--- src/rtl/alu_operand_sequencer.sv ---
// Collects A, B, opcode as byte beats, drives registered operands to a comb ALU, returns the registered result.
// Latency: opcode beat accepted in cycle N, out_valid in cycle N+2; min period 5 cycles (4 with ACCUM_CHAIN_EN chaining).
// Backpressure: in_ready low while a result is pending; one result held until out_ready. Optional macro: ACCUM_CHAIN_EN.
module alu_operand_sequencer #(
  parameter int WIDTH = 8,
  parameter int OP_W  = 3,
  parameter int CNT_W = 8
) (
  input  logic             clk,
  input  logic             rst_n,
  input  logic [WIDTH-1:0] in_data,
  input  logic             in_valid,
  output logic             in_ready,
  input  logic             abort,
  output logic [WIDTH-1:0] alu_a,
  output logic [WIDTH-1:0] alu_b,
  output logic [OP_W-1:0]  alu_op,
  input  logic [WIDTH-1:0] alu_result,
  output logic [WIDTH-1:0] out_data,
  output logic             out_valid,
  input  logic             out_ready,
  output logic             busy,
  output logic [CNT_W-1:0] done_count
);

  typedef enum logic [2:0] {S_A, S_B, S_OP, S_EXEC, S_OUT} state_t;

  state_t state_q, state_d;
  logic   beat_acc;
  logic   out_hs;

  assign beat_acc = in_valid & in_ready;
  // Abort does not suppress a result handshake that lands in the same cycle.
  assign out_hs   = (state_q == S_OUT) & out_valid & out_ready;

  always_comb begin
    state_d  = state_q;
    in_ready = 1'b0;
    busy     = (state_q != S_A);
    unique case (state_q)
      S_A: begin
        in_ready = ~abort;
        if (beat_acc) state_d = S_B;
      end
      S_B: begin
        in_ready = ~abort;
        if (beat_acc) state_d = S_OP;
      end
      S_OP: begin
        in_ready = ~abort;
        if (beat_acc) state_d = S_EXEC;
      end
      S_EXEC: state_d = S_OUT;
      S_OUT: begin
`ifdef ACCUM_CHAIN_EN
        if (out_ready) state_d = S_B;
`else
        if (out_ready) state_d = S_A;
`endif
      end
      default: state_d = S_A;
    endcase
    if (abort) state_d = S_A;
  end

  always_ff @(posedge clk or negedge rst_n) begin
    if (!rst_n) begin
      state_q    <= S_A;
      alu_a      <= '0;
      alu_b      <= '0;
      alu_op     <= '0;
      out_data   <= '0;
      out_valid  <= 1'b0;
      done_count <= '0;
    end else begin
      state_q <= state_d;
      if (beat_acc) begin
        unique case (state_q)
          S_A:     alu_a  <= in_data;
          S_B:     alu_b  <= in_data;
          S_OP:    alu_op <= in_data[OP_W-1:0];
          default: ;
        endcase
      end
      if ((state_q == S_EXEC) && !abort) begin
        out_data  <= alu_result;
        out_valid <= 1'b1;
      end
      if (out_hs) begin
        out_valid  <= 1'b0;
        done_count <= done_count + CNT_W'(1);
`ifdef ACCUM_CHAIN_EN
        // Previous result becomes operand A unless the chain is being cancelled.
        if (!abort) alu_a <= out_data;
`endif
      end
      if (abort) out_valid <= 1'b0;
    end
  end

endmodule

--- config.mk ---
export PLATFORM = asap7
export DESIGN_NAME = alu_operand_sequencer
export DESIGN_NICKNAME = d
export VERILOG_FILES = /design/src/rtl/alu_operand_sequencer.sv
export SDC_FILE = /design/constraint.sdc
export NUM_CORES = 1
export LEC_CHECK = 0
export ABC_AREA = 1
export BUFFER_PORTS_ARGS = -buffer_cell BUFx2_ASAP7_75t_R
export CAP_MARGIN = 40
export CORE_MARGIN = 0.75
export CORE_UTILIZATION = 55
export CORNER = TC
export CTS_BUF_LIST = BUFx8_ASAP7_75t_R
export DETAILED_ROUTE_END_ITERATION = 10
export GPL_ROUTABILITY_DRIVEN = 0
export PLACE_DENSITY = 0.82
export SYNTH_ARGS = -nofsm -noshare
export SYNTH_HDL_FRONTEND = slang
export SYNTH_SLANG_ARGS = --single-unit
--- constraint.sdc ---
# times in ps, capacitances in fF
create_clock -name clk -period 260 [get_ports clk]
set_input_delay 13 -clock clk [delete_from_list [all_inputs] [get_ports clk]]
set_output_delay 13 -clock clk [all_outputs]
set_load 2 [all_outputs]
==> results of run 1 <==
-- tightest hold or removal path: stages --
cell,delay (ps)
BUFx2,15
BUFx2,17
AO21x1,19
-- synth_stat cells --
master	instances
NOR2x1	17
TIEHIx1	1
BUFx6f	7
DFFASRHQNx1	39
INVx2	1
AND3x1	6
NAND2x1	9
INVx1	45
INVx4	2
AND3x2	1
NAND3x1	25
AO21x1	12
OA211x2	1
AND2x4	1
NOR2x2	4
AND2x2	4
OAI21x1	22
AND3x4	1
BUFx3	1
NAND2x2	1
XOR2x2	4
AOI21x1	1
-- state kept, by name, summed over array words and instances (netlist names) --
signal,cells
alu_op,3
out_data,8
alu_b,8
alu_a,8
done_count,8
state_q,3
out_valid,1
-- power by group through the flow --
stage          combinational, W  sequential, W  clock [W]
2_1_floorplan          0.000153       0.000278          0
3_3_place_gp           0.000225       0.000284          0
3_5_place_dp           0.000229       0.000285          0
4_1_cts                0.000237       0.000280   0.000143
5_1_grt                0.000249       0.000284   0.000148
6_report               0.000235       0.000280   0.000143
-- kinds of logic after synthesis --
family	Yosys count	share of synthesized area, %
compound gates	36	12.43
buf+inv	56	10.69
flops	39	47.74
xor+xnor	4	2.072
simple gates	69	26.93
other cells	1	0.1412
-- repair_timing --
item                                    in CTS  in global routing
hold buffers                                17                  0
endpoints found under the hold margin       47                  0
endpoints found under the setup margin       1                  1
setup buffers                                1                  0
resized for setup                            0                  1
-- routing by layer --
layer | global-route usage (%) | vias up | share of wire [%]
M1 | - | 826 | -
M2 | 17.77 | 1087 | 37
M3 | 17.68 | 83 | 51
M4 | 3.339 | 28 | 7.7
M5 | 2.678 | 0 | 4.2
M6 | 0 | 0 | 0
M7 | 0 | - | 0
-- area by class of cell --
| cell class | count | area [µm²] |
|---|---|---|
| sequential | 39 | 14.78 |
| clock buffer | 6 | 1.050 |
| tap | 54 | 1.575 |
| timing repair buffer | 82 | 6.226 |
| fill | 296 | 13.82 |
| tie | 39 | 1.706 |
| multi-input combinational | 109 | 12.83 |
| clock inverter | 2 | 0.1312 |
| inverter | 48 | 2.202 |
-- through the flow --
step           hold slack [ps]  instance area [µm²]
2_1_floorplan           -8.163                32.63
3_3_place_gp             37.50                37.91
3_5_place_dp             37.76                37.91
4_1_cts                  2.791                40.47
5_1_grt                  2.682                40.50
6_report                 2.958                40.50
-- worst paths after layout --
kind                                      end  depth (start not counted)           from
worst max-delay path                     busy                          6     state_q[1]
worst min-delay path              out_data[2]                          3  alu_result[2]
worst max register to register       alu_b[7]                          7     state_q[1]
worst min register to register       alu_a[2]                          1       alu_a[2]
max in group asynchronous            alu_a[4]                          2          rst_n
min in group asynchronous       done_count[3]                          2          rst_n
==> impl_metrics.tcl, run 1 <==
set metrics [dict create \
    ioPinCount 59 \
    ys_top_cells_by_area "DFFASRHQNx1 (48%), NAND3x1 (13%), OAI21x1 (8.3%), INVx1 (6.4%), NOR2x1 (4.8%)" \
    synth_area_um2 30.97 \
    synthCells 205 \
    cts_sinks 39 \
    slew_violations 0 \
    cp.buffers_inverters 4 \
    grt_pass1_vias 2015 \
    synth_top_area_share_pct 47.74 \
    comb_power_share_pct 35.8 \
    p_sw_share_pct 34.77 \
    fin_worst_skew_ps 2.613 \
    routed-wl-m4_um 40 \
    wirelength_um 519 \
    drc 0 \
    cts_inserted_buffers 5 \
    n_antenna_cell 0 \
    maxCapViolCount 0 \
    cts_tree "done" \
    dp_hpwl_um 395.9 \
    cpMaxStageDelayCell "DFFASRHQNx1" \
    required_ps 247 \
    die-area_um2 81.05 \
    drtAntennaViolNets 0 \
    pwr-share-clk_pct 21.7 \
    pre_cts_ws_ps 6.031 \
    crit_fanout 9 \
    core_area_um2 54.33 \
    pwr_density_cell_nw_per_um2 16230 \
    end_kind "output pin" \
    nets 345 \
    tns_ps 0 \
    routed-via-count 2024 \
    wl_m3_um 264 \
    htreeDepth 2 \
    syn_area_per_cell_um2 0.1511 \
    p_sw_w 0.0002286 \
    leakage_nw 27.31 \
    mostFrequentLayoutCell "BUFx2" \
    io_buffers 58 \
    criticalPathCategory "reg2out" \
    fp.dieW_um 9.003 \
    final_core_util_pct 74.56 \
    worst_pin_slew_ps 171.0 \
    cts.path.max_buffers 2 \
    outcome "finished, final reports clean" \
    cp-start-kind "register" \
    yosysSeqAreaShare_pct 47.74 \
    final.setup.worst_slack_ps 10.73 \
    grt-ovfl-total 0 \
    min_period_ps 249.3 \
    die_height_um 9.003 \
    p_seq_share_pct 42.5 \
    ys_ff_latch 39 \
    path_delay_family "buffers and inverters" \
    root_buffer "BUFx8" \
    drt-m2-wl_um 191 \
    finalHoldViolations 0 \
    dp_cells 353 \
    slew_headroom_pct 46.55 \
    drtIter0Drc 5 \
    p_total_w 0.0006574 \
    reg2reg_slack_ps 24 \
    rows 27 \
    min_path_type "in2reg" \
    drt-pass1-iter-count 2 \
    grt_max_degree 40 \
    drt-vias-per-instance 5.340 \
    crit_chain "BUFx3 -> NAND2x2 -> NOR2x2 -> BUFx4f -> INVx1 -> BUFx2" \
    layout-drive-gt1-share_pct 33.85 \
    p_int_w 0.0004288 \
    yosys.cell_types.count 22 \
    start_util_pct 57.01 \
    clkTransAtPathRegs_ps 17 \
    clock_latency_ps 47 \
    area_growth_pct 30.79 \
    yosysTopAreaCell "DFFASRHQNx1" \
    peakVddDrop_v 0.005482 \
    period_share_pct 95.87 \
    grt_usage_pct 8.474 \
    rsz0062_at_grt "false" \
    wl_per_cell_um 1.369 \
    fmax_ghz 4.012 \
    fin_cells 379 \
    grt_pass1_wl_um 870 \
    final_cell_mix "BUFx2 (75), INVx1 (45), DFFASRHQNx1 (39), TIEHIx1 (39), NAND3x1 (25)" \
    setup_violations 0 \
    arrival_ps 236 \
    slowest_delay_ps 57 \
    yosys_warnings 1 \
]
No activity file was read; power rests on OpenSTA's default activity.
==> run 2, diff against run 1 <==
--- a/config.mk
+++ b/config.mk
@@ -7,14 +7,14 @@
 export LEC_CHECK = 0
 export ABC_AREA = 1
 export BUFFER_PORTS_ARGS = -buffer_cell BUFx2_ASAP7_75t_R
-export CAP_MARGIN = 40
+export CAP_MARGIN = 20
 export CORE_MARGIN = 0.75
-export CORE_UTILIZATION = 55
+export CORE_UTILIZATION = 34
 export CORNER = TC
 export CTS_BUF_LIST = BUFx8_ASAP7_75t_R
 export DETAILED_ROUTE_END_ITERATION = 10
 export GPL_ROUTABILITY_DRIVEN = 0
-export PLACE_DENSITY = 0.82
+export REMOVE_ABC_BUFFERS = 1
 export SYNTH_ARGS = -nofsm -noshare
 export SYNTH_HDL_FRONTEND = slang
 export SYNTH_SLANG_ARGS = --single-unit
==> run 2 against run 1 <==
Against the previous run:
- global-route usage decreased by 2.8 points
- critical endpoint is now alu_a[1]
- highest routed layer unchanged
- critical path depth is the same
- via count rose by 3.3%
- non-clock buffer count grew 4
- design area increased by 2.1%
- sequential power about the same
- power up 0.46%
==> impl_metrics.tcl, run 2 (synthesis gave the netlist of run 1 again) <==
set metrics [dict create \
    dp_hpwl_um 399.9 \
    arrival_ps 274 \
    holdWs_ps 1.713 \
    slowest_delay_ps 71 \
    drt-vias-per-instance 5.238 \
    die-area_um2 121.9 \
    io_buffers 58 \
    core_area_um2 89.81 \
    clkTransAtPathRegs_ps 17 \
    reg2reg_slack_ps 13 \
    reg2reg_to "alu_a[1]" \
    required_ps 287 \
    routed-wl-m4_um 51 \
    area_growth_pct 33.52 \
    slew_headroom_pct 45.11 \
    cts_inserted_buffers 5 \
    drtAntennaViolNets 0 \
    routed.top_layer "M5" \
    start_util_pct 34.48 \
    die_height_um 11.04 \
    grt_max_degree 40 \
    hold_path_end "out_data[4]" \
    ioPinCount 59 \
    min_period_ps 246.5 \
    num-fill-cells 503 \
    cts_tree "done" \
    post_dp_cell_area_um2 38.61 \
    final_core_util_pct 46.04 \
    grt_pass1_wl_um 918 \
    nets 349 \
    routed-via-count 2090 \
    min_path_type "in2reg" \
    grt-ovfl-total 0 \
    final_cell_mix "BUFx2 (75), INVx1 (45), DFFASRHQNx1 (39), TIEHIx1 (39), NAND3x1 (25)" \
    pre_cts_ws_ps 12.62 \
    grt_pass1_vias 2095 \
    fin_cells 399 \
    pwr_density_cell_nw_per_um2 15970 \
    dp_cells 371 \
    maxCapViolCount 0 \
    drt-pass1-iter-count 2 \
    layout-drive-gt1-share_pct 34.65 \
    fmax_ghz 4.056 \
    hold_path_depth 3 \
    slew_violations 0 \
    fp.dieW_um 11.04 \
    outcome "finished, final reports clean" \
    rsz0062_at_grt "false" \
    peakVddDrop_v 0.003973 \
    drc 0 \
    mostFrequentLayoutCell "BUFx2" \
    wl_per_cell_um 1.336 \
    wirelength_um 533 \
    cpMaxStageDelayCell "DFFASRHQNx1" \
    clock_latency_ps 48 \
    leakage_nw 27.96 \
    r2r_start "state_q[0]" \
    worst_pin_slew_ps 175.6 \
    n_antenna_cell 0 \
    period_share_pct 94.82 \
    setup_violations 0 \
    fin_worst_skew_ps 2.281 \
    final.setup.worst_slack_ps 13.48 \
    drt-m2-wl_um 228 \
    criticalPathCategory "reg2reg" \
    end_kind "register" \
    crit_fanout 8 \
    design_area_um2 41.35 \
    htreeDepth 2 \
    cp-start-kind "register" \
    cts.path.max_buffers 2 \
    crit_chain "BUFx3 -> NOR2x2 -> BUFx3 -> NOR2x2 -> AND3x1 -> OAI21x1" \
    wl_m3_um 238 \
    drtIter0Drc 29 \
    r2r_cells 6 \
    finalHoldViolations 0 \
    root_buffer "BUFx8" \
    cts_sinks 39 \
    rows 35 \
    grt_usage_pct 5.684 \
    hp-start "alu_result[4]" \
]
==> run 2: cell type report <==
cell class | count | area (µm²) | share of cell area, %
tie | 39 | 1.706 | 4.126
clock inverter | 2 | 0.1312 | 0.3173
timing repair buffer | 86 | 6.605 | 15.97
tap | 70 | 2.041 | 4.937
clock buffer | 6 | 1.050 | 2.539
multi-input combinational | 109 | 12.83 | 31.03
sequential | 39 | 14.78 | 35.75
inverter | 48 | 2.202 | 5.324
==> run 2: worst max-delay path: cells and delay by family, from the launching register on <==
kind / cells / cell delay [ps]
flip-flops: 1 / 71
AND/OR/NAND/NOR: 3 / 78
AO/OA/AOI/OAI: 1 / 22
buffers and inverters: 2 / 53
==> run 2: through the flow <==
stage | TNS (ps) | total power, W
2_1_floorplan | -480.6 | 0.0004223
4_1_cts | 0 | 0.0006649
6_report | 0 | 0.0006604
5_1_grt | 0 | 0.0006885
3_5_place_dp | 0 | 0.0005161
3_3_place_gp | 0 | 0.0005143
==> run 2: how the worst max path moves through the flow <==
stage,startpoint,slack [ps],endpoint,cells past startpoint
global placement,state_q[1],17,alu_a[5],5
CTS,state_q[1],3,busy,6
detailed placement,state_q[0],13,alu_op[1],6
global route,state_q[1],4,busy,6
finish,state_q[0],13,alu_a[1],6
floorplan,state_q[0],-24,alu_b[0],5
==> run 2: what timing repair did <==
item	CTS	global route
setup endpoints to repair	1	1
pin swaps	0	1
setup buffers	2	1
endpoints found under the hold margin	28	0
cloned	0	0
resized for setup	0	2
hold buffers	17	0
==> run 2: power by group <==
part           internal (W)  total (W)  switching, W  leakage (nW)
clock network     0.0000808   0.000144     0.0000628          1.56
registers          0.000236   0.000280     0.0000436          6.72
logic              0.000115   0.000237      0.000122          19.7
==> run 2: layer usage <==
layer	GRT usage, %	up-vias
M1	-	834
M2	13.47	1141
M3	10.55	90
M4	2.500	25
M5	1.538	0
M6	0	0
M7	0	-
==> run 3, diff against run 2 <==
--- a/config.mk
+++ b/config.mk
@@ -9,7 +9,7 @@
 export BUFFER_PORTS_ARGS = -buffer_cell BUFx2_ASAP7_75t_R
 export CAP_MARGIN = 20
 export CORE_MARGIN = 0.75
-export CORE_UTILIZATION = 34
+export CORE_UTILIZATION = 40
 export CORNER = TC
 export CTS_BUF_LIST = BUFx8_ASAP7_75t_R
 export DETAILED_ROUTE_END_ITERATION = 10
==> run 3 against run 2 <==
Against the previous run:
- sequential share of layout area rose by 0.37 points
- combinational power barely moved
- sequential cell count did not move
- die area fell by 13%
- non-clock buffer count fell by 1
- utilization rose by 8.1 points
- design area fell by 1.0%
- via count fell by 0.62%
- critical endpoint is now busy
==> impl_metrics.tcl, run 3 (synthesis gave the netlist of run 1 again) <==
set metrics [dict create \
    outcome "finished, final reports clean" \
    grt_pass1_vias 2093 \
    drtAntennaViolNets 0 \
    min_period_ps 252.0 \
    clkTransAtPathRegs_ps 17 \
    ioPinCount 59 \
    min_path_type "in2reg" \
    core_area_um2 75.58 \
    routed-via-count 2077 \
    root_buffer "BUFx8" \
    worst_pin_slew_ps 175.9 \
    end_kind "output pin" \
    holdWs_ps 1.085 \
    clock_latency_ps 47 \
    layout-drive-gt1-share_pct 34.45 \
    final_cell_mix "BUFx2 (75), INVx1 (45), DFFASRHQNx1 (39), TIEHIx1 (39), NAND3x1 (25)" \
    fin_worst_skew_ps 2.041 \
    num-fill-cells 439 \
    cp-start-kind "register" \
    cts_sinks 39 \
    cts.path.max_buffers 2 \
    drc 0 \
    io_buffers 58 \
    cpMaxStageDelayCell "DFFASRHQNx1" \
    fmax_ghz 3.968 \
    wl_m3_um 250 \
    slew_headroom_pct 45.04 \
    arrival_ps 239 \
    wl_per_cell_um 1.337 \
    cts_inserted_buffers 5 \
    die_height_um 10.30 \
    die-area_um2 106.0 \
    drt-vias-per-instance 5.298 \
    grt-ovfl-total 0 \
    fp.dieW_um 10.30 \
    leakage_nw 27.54 \
    crit_chain "NAND2x2 -> BUFx3 -> NOR2x2 -> BUFx4f -> INVx1 -> BUFx2" \
    rows 32 \
    area_growth_pct 32.16 \
    required_ps 247 \
    criticalPathCategory "reg2out" \
    nets 348 \
    setup_violations 0 \
    slowest_delay_ps 70 \
    mostFrequentLayoutCell "BUFx2" \
    grt_max_degree 40 \
    final.setup.worst_slack_ps 7.953 \
    grt_pass1_wl_um 913 \
    cts_tree "done" \
    crit_fanout 9 \
    htreeDepth 2 \
    slew_violations 0 \
    multiInputGateArea_um2 12.83 \
    start_util_pct 40.97 \
    maxCapViolCount 0 \
    finalHoldViolations 0 \
    grt_usage_pct 6.577 \
    period_share_pct 96.94 \
    n_antenna_cell 0 \
    drt-m2-wl_um 210 \
    final_core_util_pct 54.15 \
    pwr_density_cell_nw_per_um2 15870 \
    dp_hpwl_um 389.3 \
    routed-wl-m4_um 44 \
    regArea_um2 14.78 \
    wirelength_um 524 \
    dp_cells 365 \
    pre_cts_ws_ps 6.986 \
    peakVddDrop_v 0.003581 \
    drtIter0Drc 13 \
    drt-pass1-iter-count 3 \
    fin_cells 392 \
]
[run 3: changes by cell type in the layout (fill, tap and decap cells not counted), sizes merged]
cell / change
BUF: -2
INV: +1
[run 3: worst max-delay path, delay by kind of cell (launching register included)]
family	cells	cell delay [ps]
buf+inv	4	87
flops	1	70
simple gates	2	32
[run 3: per-stage QoR]
step	total power, W	TNS [ps]	area [µm²]
2_1_floorplan	0.0004223	-480.6	31.52
3_3_place_gp	0.0005131	0	38.37
3_5_place_dp	0.0005146	0	38.37
4_1_cts	0.0006556	0	40.90
5_1_grt	0.0006777	-0.2221	40.93
6_report	0.0006494	0	40.93
[run 3: power breakdown]
| group | switching, W | total (W) | internal, W |
|---|---|---|---|
| clock | 0.0000652 | 0.000136 | 0.0000705 |
| sequential | 0.0000429 | 0.000279 | 0.000236 |
| combinational | 0.000122 | 0.000235 | 0.000113 |
[run 3: final timing paths]
| kind | to | slack [ps] | cells past startpoint | startpoint |
|---|---|---|---|---|
| worst max-delay path | busy | 8 | 6 | state_q[1] |
| worst min-delay path | out_data[2] | 1 | 3 | alu_result[2] |
| worst max register to register | alu_a[2] | 14 | 7 | state_q[0] |
| worst min register to register | alu_op[2] | 56 | 1 | alu_op[2] |
| max in group asynchronous | state_q[0] | 212 | 2 | rst_n |
| min in group asynchronous | alu_op[1] | 9 | 2 | rst_n |
[run 3: per-layer routing]
layer / global-route usage [%] / vias up / share of wire, %
M1: - / 832 / -
M2: 14.91 / 1112 / 40
M3: 12.86 / 106 / 48
M4: 2.472 / 27 / 8.4
M5: 1.914 / 0 / 3.4
M6: 0 / 0 / 0
M7: 0 / - / 0
[run 3: final cells by class]
| class | instances | share of cell area [%] |
|---|---|---|
| Tie cell | 39 | 4.168 |
| Inverter | 48 | 5.379 |
| Multi-Input combinational cell | 109 | 31.35 |
| Tap cell | 64 | 4.560 |
| Sequential cell | 39 | 36.12 |
| Clock inverter | 3 | 0.5700 |
| Clock buffer | 5 | 2.138 |
| Timing Repair Buffer | 85 | 15.71 |
[run 3: repair_timing]
action	4_1_cts	5_1_grt
hold endpoints to repair	48	0
resized for setup	0	1
setup buffers	2	0
pin swaps	0	1
hold buffers	17	0
setup endpoints to repair	1	1
